### src/rtl/serial_pattern_pkg.sv
// rtl/serial_pattern_pkg.sv - shared types and detector step function for the serial pattern transmitter
package serial_pattern_pkg;

  // Transmitter phases: waiting for a word, shifting it out, forced idle between words
  typedef enum logic [1:0] {
    TX_IDLE = 2'd0,
    TX_SEND = 2'd1,
    TX_GAP  = 2'd2
  } tx_state_t;

  // Detector states for the "110"/"101" sequence detector
  typedef enum logic [1:0] {
    D0 = 2'd0,
    D1 = 2'd1,
    D2 = 2'd2,
    D3 = 2'd3
  } det_state_t;

  typedef struct packed {
    det_state_t next;
    logic       z;
  } det_step_t;

  // One detector step: D2 flags a "110" on a 0, D3 flags a "101" on a 1
  function automatic det_step_t step(input det_state_t state, input logic x);
    det_step_t r;
    r.next = D0;
    r.z    = 1'b0;
    case (state)
      D0: r.next = x ? D1 : D0;
      D1: r.next = x ? D2 : D3;
      D2: begin
        r.next = x ? D2 : D0;
        r.z    = ~x;
      end
      D3: begin
        r.next = D0;
        r.z    = x;
      end
      default: r.next = D0;
    endcase
    return r;
  endfunction

endpackage

### src/rtl/seq_det_model.sv
// rtl/seq_det_model.sv - cycle-accurate reference model of the sequence detector
module seq_det_model
  import serial_pattern_pkg::*;
(
  input  logic clock,
  input  logic reset,
  input  logic x,
  output logic exp_z
);

  det_state_t state;
  det_step_t  nxt;

  // Next state and z for the bit currently on the line
  always_comb begin
    nxt = step(state, x);
  end

  // Model state is only cleared by reset, so patterns may span word boundaries
  always_ff @(posedge clock) begin
    if (reset) begin
      state <= D0;
      exp_z <= 1'b0;
    end else begin
      state <= nxt.next;
      exp_z <= nxt.z;
    end
  end

endmodule

### src/rtl/serial_pattern_tx.sv
// rtl/serial_pattern_tx.sv - parallel-to-serial word transmitter with built-in detector reference
module serial_pattern_tx
  import serial_pattern_pkg::*;
#(
  parameter int   N        = 8,
  parameter int   GAP      = 2,
  parameter logic IDLE_BIT = 1'b0
) (
  input  logic         clock,
  input  logic         reset,
  input  logic [N-1:0] data,
  input  logic         dav,
  output logic         rfd,
  output logic         x,
  output logic         busy,
  output logic         last,
  output logic         exp_z
);

  localparam int            CW      = $clog2(N);
  localparam logic [CW-1:0] CNT_MAX = CW'(N - 1);
  localparam logic [CW-1:0] CNT_ONE = CW'(1);

  tx_state_t     state, state_n;
  logic [N-1:0]  sr, sr_n;
  logic [CW-1:0] cnt, cnt_n;
  logic          x_n, rfd_n, busy_n, last_n;
  logic          capture;
  logic          gap_load;
  logic          gap_done;

  // A word is taken on any edge where the producer offers it and we advertise ready
  assign capture = dav & rfd;

  // Next-state and registered-output decode; the shift register keeps the next bit at its MSB
  always_comb begin
    state_n  = state;
    sr_n     = sr;
    cnt_n    = cnt;
    x_n      = x;
    rfd_n    = rfd;
    busy_n   = busy;
    last_n   = last;
    gap_load = 1'b0;
    case (state)
      TX_IDLE: begin
        rfd_n = 1'b1;
        x_n   = IDLE_BIT;
        if (capture) begin
          sr_n    = {data[N-2:0], 1'b0};
          cnt_n   = CNT_MAX;
          x_n     = data[N-1];
          rfd_n   = 1'b0;
          busy_n  = 1'b1;
          last_n  = 1'b0;
          state_n = TX_SEND;
        end
      end
      TX_SEND: begin
        if (cnt != '0) begin
          x_n    = sr[N-1];
          sr_n   = {sr[N-2:0], 1'b0};
          cnt_n  = cnt - CNT_ONE;
          last_n = (cnt == CNT_ONE);
          // With no gap, ready is raised during the final bit so the next word follows directly
          rfd_n  = (GAP == 0) && (cnt == CNT_ONE);
        end else if (GAP > 0) begin
          x_n      = IDLE_BIT;
          busy_n   = 1'b0;
          last_n   = 1'b0;
          rfd_n    = 1'b0;
          gap_load = 1'b1;
          state_n  = TX_GAP;
        end else if (capture) begin
          sr_n    = {data[N-2:0], 1'b0};
          cnt_n   = CNT_MAX;
          x_n     = data[N-1];
          rfd_n   = 1'b0;
          busy_n  = 1'b1;
          last_n  = 1'b0;
          state_n = TX_SEND;
        end else begin
          x_n     = IDLE_BIT;
          busy_n  = 1'b0;
          last_n  = 1'b0;
          state_n = TX_IDLE;
        end
      end
      TX_GAP: begin
        x_n = IDLE_BIT;
        if (gap_done) begin
          rfd_n   = 1'b1;
          state_n = TX_IDLE;
        end
      end
      default: begin
        x_n     = IDLE_BIT;
        state_n = TX_IDLE;
      end
    endcase
  end

  // State and output registers; reset aborts any word in flight
  always_ff @(posedge clock) begin
    if (reset) begin
      state <= TX_IDLE;
      sr    <= '0;
      cnt   <= '0;
      x     <= IDLE_BIT;
      rfd   <= 1'b0;
      busy  <= 1'b0;
      last  <= 1'b0;
    end else begin
      state <= state_n;
      sr    <= sr_n;
      cnt   <= cnt_n;
      x     <= x_n;
      rfd   <= rfd_n;
      busy  <= busy_n;
      last  <= last_n;
    end
  end

  if (GAP > 0) begin : g_gap
    localparam int            GW        = $clog2(GAP + 1);
    localparam logic [GW-1:0] GCNT_INIT = GW'(GAP - 1);
    localparam logic [GW-1:0] GCNT_ONE  = GW'(1);

    logic [GW-1:0] gcnt;

    // Counts the remaining idle bit-times between words
    always_ff @(posedge clock) begin
      if (reset) begin
        gcnt <= '0;
      end else if (gap_load) begin
        gcnt <= GCNT_INIT;
      end else if ((state == TX_GAP) && (gcnt != '0)) begin
        gcnt <= gcnt - GCNT_ONE;
      end
    end

    assign gap_done = (gcnt == '0);
  end else begin : g_no_gap
    logic unused_gap_load;
    assign unused_gap_load = gap_load;
    assign gap_done        = 1'b1;
  end

  seq_det_model u_det (
    .clock (clock),
    .reset (reset),
    .x     (x),
    .exp_z (exp_z)
  );

endmodule

### config.mk
export PLATFORM = ihp-sg13g2
export DESIGN_NAME = serial_pattern_tx
export DESIGN_NICKNAME = d
export VERILOG_FILES = /design/src/rtl/serial_pattern_pkg.sv /design/src/rtl/seq_det_model.sv /design/src/rtl/serial_pattern_tx.sv
export SDC_FILE = /design/constraint.sdc
export NUM_CORES = 1
export LEC_CHECK = 0
export BUFFER_PORTS_ARGS = -buffer_cell sg13g2_buf_2
export CORE_AREA = 18 18 81 84
export DETAILED_ROUTE_END_ITERATION = 10
export DIE_AREA = 0 0 99 102
export PLACE_DENSITY_LB_ADDON = 0.25
export SLEW_MARGIN = 20
export SYNTH_ARGS = -nofsm -noshare
export SYNTH_HDL_FRONTEND = slang
export SYNTH_HIERARCHICAL = 1
export SYNTH_SLANG_ARGS = --single-unit
### constraint.sdc
create_clock -name clock -period 2.32 [get_ports clock]
set_clock_uncertainty 0.15 [all_clocks]
set_input_delay 0.348 -clock clock [delete_from_list [all_inputs] [get_ports clock]]
set_output_delay 0.348 -clock clock [all_outputs]
set_load 0.02 [all_outputs]
Yosys cells after proc, flatten, opt, wreduce, memory -nomap -nowiden
Cells that the tools add are included.
{"block": "word_totals", "word_cells": 71, "ramBits": 0, "in_bits": 11, "output_inout_bits": 5, "latch_bits": 0, "n_memories": 0, "ff_bits": 22, "mem_bits_ro": 0}
{"block": "op_classes", "n_mul": 0, "n_eq_ne": 10, "mux": 31, "reduce_logical": 15, "addsub": 2, "bitwise": 2, "div_mod_pow": 0, "order_cmp": 0, "shifts": 0}
{"operator": "8-bit 2-to-1 mux", "count": 2}
{"operator": "8-bit one-hot mux with 2 select lines", "count": 1}
{"operator": "1-bit 2-to-1 mux", "count": 14}
{"operator": "3-bit AND reduction", "count": 3}
{"operator": "2-bit 2-to-1 mux", "count": 4}
{"operator": "2-bit != test, second input constant", "count": 4}
{"operator": "1-bit one-hot mux with 2 select lines", "count": 4}
{"operator": "2-bit one-hot mux with 4 select lines", "count": 1}
{"operator": "2-bit equality test, second input constant", "count": 3}
{"operator": "2-bit zero test", "count": 3}
{"operator": "3-bit 2-to-1 mux", "count": 2}
{"operator": "2-bit one-hot mux with 3 select lines", "count": 1}
{"operator": "3-bit one-hot mux with 2 select lines", "count": 1}
{"operator": "2-bit nonzero test", "count": 3}
{"operator": "3-bit nonzero test", "count": 2}
{"operator": "2-bit by 1-bit equality test with 1-bit output, second input constant", "count": 2}
{"operator": "2-bit AND reduction", "count": 2}
{"operator": "3-bit by 1-bit equality test with 1-bit output, second input constant", "count": 1}
{"operator": "1-bit one-hot mux with 3 select lines", "count": 1}
{"operator": "3-bit by 1-bit subtractor with 3-bit output, second input constant", "count": 1}
{"operator": "2-bit OR reduction", "count": 1}
{"operator": "2-bit by 1-bit subtractor with 2-bit output, second input constant", "count": 1}
{"operator": "1-bit bitwise AND", "count": 1}
{"operator": "1-bit logical AND", "count": 1}
{"operator": "1-bit NOT", "count": 1}

Longest topological paths before layout
Gate-level depths: netlist (run 1).
{"block": "depth", "depth_word": 4, "depth_mapped": 5, "mapped_depth_nobuf": 4}

Hierarchy
Netlist (run 1), hierarchy kept.
{"mod": "serial_pattern_tx", "seq_area_each_um2": 881.8, "area_each_um2": 1716.3, "n_inst": 1, "cells_per_inst": 98}
{"mod": "seq_det_model", "seq_area_each_um2": 147.0, "area_each_um2": 226.8, "n_inst": 1, "cells_per_inst": 11}

Worst setup path before layout (run 1)
Ideal clock, no wire load.
{"block": "synth_timing", "kind": "input to register", "start": "in dav", "end": "reg sr[5]", "t_required_ns": 2.042, "stages": 5, "path_slack_ns": 1.176, "setup_time_ns": 0.128, "arrival_time_ns": 0.866, "path_buffers": 1, "path_cell_list": "and2_1 -> a22oi_1 -> buf_8 -> nor2b_2 -> nor3_2"}
{"block": "synth_between", "elab_chain_len": 3}
{"element": "start, declared", "line_no": "serial_pattern_tx.sv:12", "source": "input logic dav,"}
{"element": "1-bit bitwise AND", "line_no": "serial_pattern_tx.sv:33", "source": "assign capture = dav & rfd;"}
{"element": "2-bit != test (no source line)"}
{"element": "3-bit AND reduction (no source line)"}
{"element": "end signal, assigned", "line_no": "serial_pattern_tx.sv:115", "source": "sr <= sr_n;"}
{"element": "end, declared", "line_no": "serial_pattern_tx.sv:25", "source": "logic [N-1:0] sr, sr_n;"}
No other way between the ends.
A chain may end at the register's enable or synchronous reset.

Worst setup path after layout (run 1)
{"block": "layout_timing", "start": "reg cnt[0]", "end": "reg sr[4]"}
{"block": "layout_between", "elab_chain_len": 3}
{"element": "start, declared", "line_no": "serial_pattern_tx.sv:26", "source": "logic [CW-1:0] cnt, cnt_n;"}
{"element": "start signal, assigned", "line_no": "serial_pattern_tx.sv:116", "source": "cnt <= cnt_n;"}
{"element": "3-bit nonzero test", "line_no": "serial_pattern_tx.sv:60", "source": "if (cnt != '0) begin"}
{"element": "2-bit != test (no source line)"}
{"element": "3-bit AND reduction (no source line)"}
No other way between the ends.

==> out/metrics.csv, run 1 <==
stage;metric;value;unit
sta;Min Clock Period, post-route;1.43;ns
cells_and_area;FILL cells;230;
clock_tree;Worst-Skew Late Latency;0.19;ns
run;Max-Cap Viols;0;
sta;Worst-Margin Slew;0.326;ns
sta;f_max;699;MHz
sta;Slew Limit Fails;0;
sta;final worst slack;0.890;ns
detailed_routing;total wire length;2.86;mm
floorplanning;Tap Count;0;
setup_path;CP endpoint kind;flip-flop;
setup_path;WP data arrival;1.36;ns
floorplanning;Die Wd;99;µm
detailed_routing;drt first-iter violations;15;
pwr;pwr dens;327;nW/µm²
placed_design;HPWL after detailed placement;2.21;mm
clock_tree;post-CTS setup buffer count;0;
clock_tree;CTS tree;built;
sta;fin crit share;61.7;%
detailed_routing;Avg WL per Cell;18.8;µm
cells_and_area;Nets;162;
clock_tree;CTS Buf Count;5;
clock_tree;TritonCTS Sinks;21;
grt;initial antenna violation count;0;
placed_design;DP Worst Slack;0.821;ns
grt;first-pass GRT wire length;4.72;mm
logic_synthesis;Seq/Total Area, Yosys;52.9;%
clock_tree;Reg clk slew, reported paths;0.06;ns
detailed_routing;via-per-instance ratio;5.17;
grt;largest net degree at the start of global routing;9;
floorplanning;Core Area;4010;µm²
logic_synthesis;Synth Instances;109;
clock_tree;CTS Buffer Depth;2;
sta;Rel. slew slack;87.0;%
floorplanning;initial core utilization;48.5;%
setup_path;WP data required;2.25;ns
sta;max-fanout violation count;0;
clock_tree;Post-CTS Hold Buffers;0;
min_path;Hold Path Class;flip-flop to flip-flop;
detailed_routing;first-pass detailed-route iteration total;4;
floorplanning;die height;102;µm
placed_design;Port Buf Inserts;15;
grt;GRT Overall Usage;4.34;%
detailed_routing;number of vias in the routed layout;786;
floorplanning;I/O Pins;16;
cells_and_area;commonest cells after routing, fill and taps aside;dfrbpq_1, tiehi, buf_2;
floorplanning;# rows;17;
floorplanning;Die Footprint;10100;µm²
grt;GR Overflow Total;0;
detailed_routing;DRT antenna net count;0;
setup_path;Crit Path Max Fanout;8;
sta;final hold vios;0;
setup_path;startpoint types;flip-flop;
sta;setup tns final;0;ns
placed_design;global placer's final weighted congestion;0.453;
sta;Setup violations, final;0;
clock_tree;CTS root buf;buf_2;
cells_and_area;n_diodes;0;
run_status;outcome;finished clean;
pwr;Peak VDD IR;0.00335;V
detailed_routing;drt drc;0;
grt;vias in the first global route;816;
logic_synthesis;post-synth cell types;24;
logic_synthesis;yosys warns;4;
pwr;Pleak;116;nW
sta;unrepaired setup endpoints after global routing;no;
logic_synthesis;Seq cells post-synth;21;
logic_synthesis;Mean Syn Cell Area;17.8;µm²
cells_and_area;P&R area growth vs syn;16.7;%
setup_path;critical path class;flip-flop to flip-flop;
cells_and_area;ratio of cells with drive above 1 in the final layout;21.7;%
clock_tree;Post-CTS Resized;0;
logic_synthesis;Post-Syn Area;1940;µm²
clock_tree;H-tree depth;2;
[registers in the layout, indices dropped and copies added, names as in the netlist]
register / flops
x: 1
rfd: 1
busy: 1
cnt: 3
u_det/exp_z: 1
u_det/state: 2
state: 2
sr: 7
last: 1
g_gap.gcnt: 2
[worst max-delay path, stage by stage, from the launching register on]
cell and delay, ns:
dfrbpq_1 0.23, or3_1 0.21, a22oi_1 0.28, buf_1 0.23, nor2b_1 0.17, nor3_2 0.05
[cell usage after synthesis]
cell,instances,area share [%]
xnor2_1,1,0.75
tiehi,2,0.75
nor2_1,10,3.7
nand2_1,3,1.1
nand4_1,1,0.56
a22oi_1,2,1.1
nor3_2,6,5.0
nor2b_2,3,2.0
inv_1,6,1.7
and2_1,7,3.3
buf_8,1,1.2
buf_1,2,0.75
nand3b_1,2,1.3
buf_2,1,0.47
nor2b_1,5,2.3
a221oi_1,3,2.2
dfrbpq_1,21,53
mux2_1,6,5.6
a21oi_1,8,3.7
nor2_2,4,2.2
nor3_1,5,2.3
or3_1,1,0.65
nand2b_1,4,1.9
o21ai_1,5,2.3
[final timing paths]
path / start / endpoint / slack [ns] / cells past startpoint
max: cnt[0] / sr[4] / 0.89 / 5
min: u_det/state[1] / u_det/state[0] / 0.15 / 1
max reg2reg: cnt[0] / sr[4] / 0.89 / 5
min reg2reg: u_det/state[1] / u_det/state[0] / 0.15 / 1
[per-stage QoR]
stage          std cells  power (mW)  utilization, %  hold slack [ns]  area, µm²
6_report             152       0.741            56.6            0.148       2270
5_1_grt              152       0.771            56.6            0.159       2270
4_1_cts              152       0.746            56.6            0.149       2270
3_5_place_dp         144       0.624            55.0            0.130       2210
3_3_place_gp         144       0.621            55.0            0.115       2210
2_1_floorplan        128       0.605               -            0.105       2080
[cell families after synthesis]
kind of cell	Yosys count	synth area share [%]
AND/OR/NAND/NOR	51	26.4
flip-flops	21	52.9
AO/OA/AOI/OAI	18	9.43
buffers and inverters	10	4.11
multiplexers	6	5.60
other	2	0.747
XOR/XNOR	1	0.747
[power breakdown]
part / switching, mW / internal (mW)
Combinational: 0.0447 / 0.0399
Clock: 0.0778 / 0.0469
Sequential: 0.0124 / 0.519
Total: 0.135 / 0.606
[final cells by class]
| type | instances | area (µm²) | area share, % |
|---|---|---|---|
| timing repair buffer | 20 | 172 | 7.60 |
| clock inverter | 3 | 16.3 | 0.720 |
| multi-input combinational | 76 | 820 | 36.2 |
| sequential | 21 | 1030 | 45.4 |
| tie | 21 | 152 | 6.72 |
| inverter | 6 | 32.7 | 1.44 |
| clock buffer | 5 | 45.4 | 2.00 |
[metal layers]
layer   GRT usage (%)  vias up  wire length (µm)
Metal5              0        -                 0
Metal4              0        0                42
Metal3           6.69       10              1150
Metal2           11.1      328              1670
Metal1              -      448                 -
(Power assumes the default switching activity.)
==> run 2, diff against run 1 <==
- ABC_AREA: default -> 1
- clock period: 2.32 -> 1.4 ns (I/O delays scaled with it)
==> run 2 against run 1 <==
Critical endpoint is now sr[6]. Worst hold slack got worse by 0.12 ns. Non-clock buffer count increased by 1. Setup slack got worse by 0.62 ns. Count of clock-buffer cells in the layout unchanged. Critical path type unchanged. Power increased by 66%. Synthesized cell count increased by 30%. Clock power increased by 66%.
==> out/metrics.csv, run 2 <==
stage;metric;value;unit;change
logic_synthesis;Seq cells post-synth;21;;unchanged
cells_and_area;P&R area growth vs syn;17.0;%;
min_path;Hold EP;sr[1];;
detailed_routing;WL Metal3;1.22;mm;+6.2%
clock_tree;TritonCTS Sinks;21;;unchanged
pwr;pwr dens;524;nW/µm²;+60%
logic_synthesis;yosys warns;4;;unchanged
logic_synthesis;Mean Syn Cell Area;14.2;µm²;-21%
logic_synthesis;commonest cells in the netlist;nand2_1, dfrbpq_1, inv_1;;
sta;Min Clock Period, post-route;1.13;ns;-0.300 ns
cells_and_area;max reg flops;7;;unchanged
cells_and_area;design area;2350;µm²;+3.7%
pwr;Peak VDD IR;0.00617;V;+84%
cells_and_area;largest register by flop count;sr;;
floorplanning;die height;102;µm;unchanged
cells_and_area;Non-Filler Instances;187;;+23%
clock_tree;post-CTS setup buffer count;0;;unchanged
detailed_routing;drt drc;0;;unchanged
run;Max-Cap Viols;0;;unchanged
clock_tree;Post-CTS Resized;0;;unchanged
grt;largest net degree at the start of global routing;9;;unchanged
sta;Slew Limit Fails;0;;unchanged
setup_path;critical path class;flip-flop to flip-flop;;
logic_synthesis;top cell type's share of synthesized area;51.2;%;-1.8 points
grt;GR Overflow Total;0;;unchanged
min_path;Hold Path Class;input port to flip-flop;;
logic_synthesis;post-synth cell types;18;;-25%
clock_tree;Reg clk slew, reported paths;0.07;ns;about the same
detailed_routing;DRT antenna net count;0;;unchanged
cells_and_area;most common cell after layout, fill and taps aside;nand2_1;;
detailed_routing;number of vias in the routed layout;899;;+14%
pwr;Pleak;107;nW;-7.5%
sta;Rel. slew slack;93.8;%;+6.8 points
detailed_routing;Avg WL per Cell;15.5;µm;-17%
cells_and_area;largest registers;sr (7), cnt (3);;
logic_synthesis;Post-Syn Area;2010;µm²;+3.5%
setup_path;CP endpoint kind;flip-flop;;
floorplanning;I/O Pins;16;;unchanged
detailed_routing;wl on Metal2;1.67;mm;unchanged
logic_synthesis;leading area contributor after synthesis;dfrbpq_1;;
sta;Setup violations, final;0;;unchanged
min_path;HP Start;reset;;
floorplanning;Tap Count;0;;unchanged
clock_tree;Post-CTS Hold Buffers;0;;unchanged
cells_and_area;commonest cells after routing, fill and taps aside;nand2_1, inv_1, dfrbpq_1, tiehi, buf_2;;
cells_and_area;n_diodes;0;;unchanged
floorplanning;# rows;17;;unchanged
grt;GRT Overall Usage;4.65;%;+0.31 points
cells_and_area;ratio of cells with drive above 1 in the final layout;15.0;%;-6.7 points
setup_path;r2r setup slk;0.27;ns;-0.62 ns
clock_tree;CTS Buffer Depth;2;;unchanged
placed_design;HPWL after detailed placement;2.29;mm;+3.7%
cells_and_area;Nets;197;;+22%
floorplanning;initial core utilization;50.1;%;+1.7 points
setup_path;Reg2Reg Depth;6;;+1
floorplanning;Die Wd;99;µm;unchanged
placed_design;placed cell areas;2290;µm²;+3.8%
sta;setup tns final;0;ns;unchanged
clock_tree;H-tree depth;2;;unchanged
detailed_routing;drt first-iter violations;60;;+45
clock_tree;Worst-Skew Late Latency;0.20;ns;about the same
placed_design;Cells after DPL;179;;+24%
logic_synthesis;Synth Instances;142;;+30%
logic_synthesis;main flop type after synthesis;dfrbpq_1;;
run_status;outcome;finished clean;;
sta;final hold vios;0;;unchanged
logic_synthesis;largest cells by area after synthesis;dfrbpq_1, nand2_1, a21oi_1, nor2_1, inv_1;;
floorplanning;Core Area;4010;µm²;unchanged
cells_and_area;FILL cells;251;;+9.1%
grt;vias in the first global route;920;;+13%
pwr;Design Power;1.23;mW;+66%
grt;initial antenna violation count;0;;unchanged
logic_synthesis;Seq/Total Area, Yosys;51.2;%;-1.8 points
floorplanning;Die Footprint;10100;µm²;unchanged
sta;unrepaired setup endpoints after global routing;no;;
setup_path;startpoint types;flip-flop;;
placed_design;global placer's final weighted congestion;0.471;;+4.0%
detailed_routing;total wire length;2.91;mm;+1.6%
setup_path;reg-to-reg critical path endpoint;sr[6];;
clock_tree;CTS Buf Count;5;;unchanged
sta;max-fanout violation count;0;;unchanged
setup_path;WP data arrival;1.06;ns;-0.30 ns
grt;first-pass GRT wire length;5.06;mm;+7.3%
logic_synthesis;top-count cell post-synth;nand2_1;;
sta;fin crit share;80.7;%;+19 points
setup_path;launching point of the worst reg2reg path;state[0];;
detailed_routing;Metal4 WL post-DR;16;µm;-62%
placed_design;Port Buf Inserts;15;;unchanged
setup_path;Crit Path Max Fanout;8;;unchanged
sta;f_max;885;MHz;+27%
clock_tree;CTS root buf;buf_2;;
setup_path;WP data required;1.33;ns;-0.92 ns
sta;Worst-Margin Slew;0.155;ns;-0.171 ns
min_path;Cells on Worst Hold Path;2;;+1
clock_tree;CTS tree;built;;
detailed_routing;first-pass detailed-route iteration total;4;;unchanged
detailed_routing;via-per-instance ratio;4.81;;-7.0%
cells_and_area;final core utilization;58.6;%;+2.1 points
==> run 2: per-layer routing <==
metal	global-route usage, %	vias up	share of wire (%)
Metal2	12.6	370	58
Metal5	0	-	0
Metal4	0	0	0.55
Metal3	6.61	6	42
Metal1	-	523	-
==> run 2: how the worst max path moves through the flow <==
stage / to / startpoint / depth (start not counted)
floorplan: cnt[2] / rfd / 7
global placement: sr[6] / dav / 8
detailed placement: sr[6] / dav / 8
CTS: sr[6] / state[0] / 6
global route: sr[2] / state[1] / 6
finish: sr[6] / state[0] / 6
==> run 2: cells by family after synthesis <==
logic type | Yosys count | share of synthesized area (%)
xor gates and xnor gates | 2 | 1.44
and+or+nand+nor | 73 | 29.3
AOI/OAI and AO/OA | 21 | 9.75
DFF | 21 | 51.2
other | 2 | 0.722
buffers and inverters | 23 | 7.58
==> run 2: layout make-up <==
| cell class | instances | area, µm² | share of cell area, % |
|---|---|---|---|
| tie cells | 21 | 152 | 6.48 |
| repair buffers | 21 | 180 | 7.64 |
| flip-flops and latches | 21 | 1030 | 43.7 |
| clock inverters | 3 | 16.3 | 0.694 |
| multi-input cells | 96 | 815 | 34.6 |
| clock buffers | 5 | 45.4 | 1.93 |
| inverters | 20 | 114 | 4.86 |
==> run 2: worst max-delay path, cell delays in order, from the launching register on <==
cell	delay (ns)
dfrbpq_1	0.23
nor2_1	0.06
nand2_1	0.08
buf_1	0.18
nand2_2	0.14
nand2_1	0.06
nor2b_1	0.10
==> run 2: power by group <==
group | internal [mW] | switching (mW)
combinational | 0.0575 | 0.0867
sequential | 0.864 | 0.0159
clock | 0.0777 | 0.130
total | 0.999 | 0.233
==> run 2: per-stage QoR <==
stage | setup slack (ns) | hold slack (ns)
after floorplan | 0.452 | 0.106
after global placement | 0.263 | 0.128
after detailed placement | 0.230 | 0.126
final | 0.270 | 0.0317
after global routing | 0.148 | 0.0132
after CTS | 0.261 | 0.0299
==> run 3, diff against run 2 <==
- CORE_AREA: 18 18 81 84 -> default
- CORE_UTILIZATION: default -> 51
- DIE_AREA: 0 0 99 102 -> default
- clock period: 1.4 -> 1 ns (I/O delays scaled with it)
==> run 3 against run 2 <==
Core utilization up 12 points. Sequential share of layout area down 4.7 points. Clock power up 39%. Cell count up 9.6%.
==> out/metrics.csv, run 3 (synthesis gave the netlist of run 2 again) <==
stage;metric;value;unit;change
run_status;outcome;finished clean;;
grt;GR Overflow Total;0;;unchanged
clock_tree;CTS Buffer Depth;2;;unchanged
setup_path;Worst path max stage delay;0.22;ns;about the same
placed_design;DP Worst Slack;-0.00407;ns;-0.234 ns
min_path;Hold Path Class;input port to flip-flop;;
cells_and_area;FILL cells;196;;-22%
cells_and_area;Non-Filler Instances;205;;+9.6%
min_path;Cells on Worst Hold Path;4;;+2
detailed_routing;via-per-instance ratio;5.10;;+6.0%
setup_path;crit-path most repeated cell;nand2_2;;
sta;unrepaired setup endpoints after global routing;yes;;
sta;final worst slack;0.0244;ns;-0.245 ns
pwr;Peak VDD IR;0.0120;V;+95%
floorplanning;Tap Count;0;;unchanged
setup_path;startpoint types;flip-flop;;
pwr;pwr dens;680;nW/µm²;+30%
setup_path;Crit Path Max Fanout;4;;-4
grt;vias in the first global route;952;;+3.5%
detailed_routing;wl on Metal2;2.02;mm;+21%
floorplanning;# rows;16;;-1
floorplanning;die height;97.8;µm;-4.1%
detailed_routing;total wire length;3.62;mm;+25%
detailed_routing;Avg WL per Cell;17.7;µm;+14%
sta;Rel. slew slack;95.1;%;+1.3 points
clock_tree;Worst-Skew Late Latency;0.20;ns;about the same
setup_path;CP endpoint kind;flip-flop;;
setup_path;CP Cell Sequence;inv_2 -> nand2_2 -> buf_2 -> nor2_1 -> a21oi_1 -> nand2_2 -> nor2b_2;;
floorplanning;Die Footprint;9560;µm²;-5.3%
cells_and_area;largest registers;sr (7), cnt (3);;
placed_design;placed cell areas;2380;µm²;+3.8%
sta;max-fanout violation count;0;;unchanged
cells_and_area;Nets;215;;+9.1%
floorplanning;initial core utilization;53.3;%;+3.1 points
sta;Worst-Margin Slew;0.123;ns;-0.0318 ns
cells_and_area;multi-input logic area;875;µm²;+7.3%
setup_path;Reg2Reg Depth;7;;+1
floorplanning;Die Wd;97.8;µm;-1.2%
grt;GRT busiest layer;Metal2;;
placed_design;HPWL after detailed placement;2.58;mm;+12%
grt;Metal2 GRT Util;16.1;%;+3.5 points
setup_path;cell family with most CP delay;simple AND/OR/NAND/NOR gates;;
setup_path;r2r setup slk;0.02;ns;-0.25 ns
pwr;switching share of power;19.7;%;+0.85 points
detailed_routing;drt drc;0;;unchanged
detailed_routing;DRT antenna net count;0;;unchanged
pwr;Comb power frac;15.6;%;+3.9 points
placed_design;Cells after DPL;188;;+5.0%
run;Max-Cap Viols;0;;unchanged
cells_and_area;max reg flops;7;;unchanged
sta;final hold vios;0;;unchanged
pwr;Pleak;82.1;nW;-23%
detailed_routing;Metal4 WL post-DR;316;µm;+1900%
cells_and_area;design area;2660;µm²;+13%
cells_and_area;largest register by flop count;sr;;
grt;Metal4 usage;0;%;unchanged
cells_and_area;ratio of cells with drive above 1 in the final layout;29.8;%;+15 points
setup_path;Critical Path Stages;7;;+1
clock_tree;CTS root buf;buf_2;;
setup_path;Critical path buffers and inverters;2;;+1
setup_path;critical path class;flip-flop to flip-flop;;
cells_and_area;n_diodes;0;;unchanged
clock_tree;H-tree depth;2;;unchanged
clock_tree;CTS tree;built;;
cells_and_area;P&R area growth vs syn;32.3;%;
detailed_routing;number of vias in the routed layout;1045;;+16%
floorplanning;I/O Pins;16;;unchanged
sta;f_max;1030;MHz;+16%
cells_and_area;flip-flop and latch area;1040;µm²;+0.88%
sta;Min Clock Period, post-route;0.976;ns;-0.155 ns
detailed_routing;drt first-iter violations;63;;+5.0%
grt;GRT Overall Usage;5.55;%;+0.90 points
pwr;P_sw;357;µW;+53%
pwr;internal power;1.45;mW;+45%
cells_and_area;commonest cells after routing, fill and taps aside;nand2_1, buf_2, tiehi;;
sta;Slew Limit Fails;0;;unchanged
detailed_routing;WL Metal3;1.28;mm;+5.1%
placed_design;Port Buf Inserts;15;;unchanged
grt;first-pass GRT wire length;5.64;mm;+11%
grt;GR Layer Usage Metal3;7.27;%;+0.65 points
clock_tree;Reg clk slew, reported paths;0.06;ns;about the same
clock_tree;TritonCTS Sinks;21;;unchanged
pwr;Reg power frac;68.4;%;-3.0 points
floorplanning;Core Area;3770;µm²;-5.9%
placed_design;global placer's final weighted congestion;0.471;;about the same
sta;fin crit share;97.6;%;+17 points
detailed_routing;first-pass detailed-route iteration total;4;;unchanged
grt;initial antenna violation count;0;;unchanged
grt;largest net degree at the start of global routing;9;;unchanged
cells_and_area;final core utilization;70.5;%;+12 points
pwr;Design Power;1.81;mW;+47%
setup_path;WP data arrival;0.90;ns;-0.16 ns
setup_path;WP data required;0.93;ns;-0.40 ns
setup_path;Worst path slowest cell;dfrbpq_2;;
clock_tree;CTS Buf Count;5;;unchanged
pwr;Clk pwr share;16.1;%;-0.8 points
sta;Setup violations, final;0;;unchanged
-- run 3: cell count changes in the layout (fill, tap and decap cells not counted), moves of 5 or more --
cell / previous run / this run
nand2_2: 4 / 10
dfrbpq_2: 0 / 5
inv_2: 0 / 5
inv_1: 22 / 17
buf_1: 6 / 12
nand2_1: 30 / 24
dfrbpq_1: 21 / 16
-- run 3: final timing paths --
path,startpoint,to
worst max-delay path,state[1],sr[6]
worst min-delay path,reset,g_gap.gcnt[1]
worst max register to register,state[1],sr[6]
worst min register to register,g_gap.gcnt[1],g_gap.gcnt[1]
-- run 3: metrics by stage --
step                      hold WS [ns]  setup TNS (ns)
after floorplan                  0.106               0
after global placement           0.123               0
after detailed placement         0.123        -0.00806
after CTS                       0.0133        -0.00252
after global routing           0.00641          -0.389
final                           0.0156               0
-- run 3: area by class of cell --
class / instances / share of cell area (%)
Sequential cell: 21 / 39.0
Multi-Input combinational cell: 96 / 32.9
Timing Repair Buffer: 39 / 15.4
Tie cell: 21 / 5.73
Inverter: 20 / 4.64
Clock buffer: 5 / 1.71
Clock inverter: 3 / 0.614
-- run 3: routing by layer --
layer | part of all wire (%) | up-vias
Metal5 | 0 | -
Metal4 | 8.7 | 0
Metal1 | - | 561
Metal2 | 56 | 435
Metal3 | 35 | 49
-- run 3: timing repair --
item / CTS / global route
resized for setup: 2 / 29
setup buffers: 0 / 5
endpoints found under the hold margin: 2 / 1
pin swaps: 0 / 5
setup endpoints to repair: 10 / 16
hold buffers: 3 / 1
-- run 3: worst min-delay path, cell delays in order --
cell and delay (ns):
buf_2 0.07, inv_1 0.05, nand2_1 0.04, a221oi_1 0.03
-- run 3: power by group through the flow --
| stage | clock, mW | sequential [mW] | combinational, mW |
|---|---|---|---|
| after CTS | 0.307 | 1.23 | 0.234 |
| after global placement | 0 | 1.25 | 0.220 |
| after global routing | 0.353 | 1.24 | 0.314 |
| final | 0.290 | 1.24 | 0.282 |
| after floorplan | 0 | 1.25 | 0.148 |
| after detailed placement | 0 | 1.25 | 0.225 |
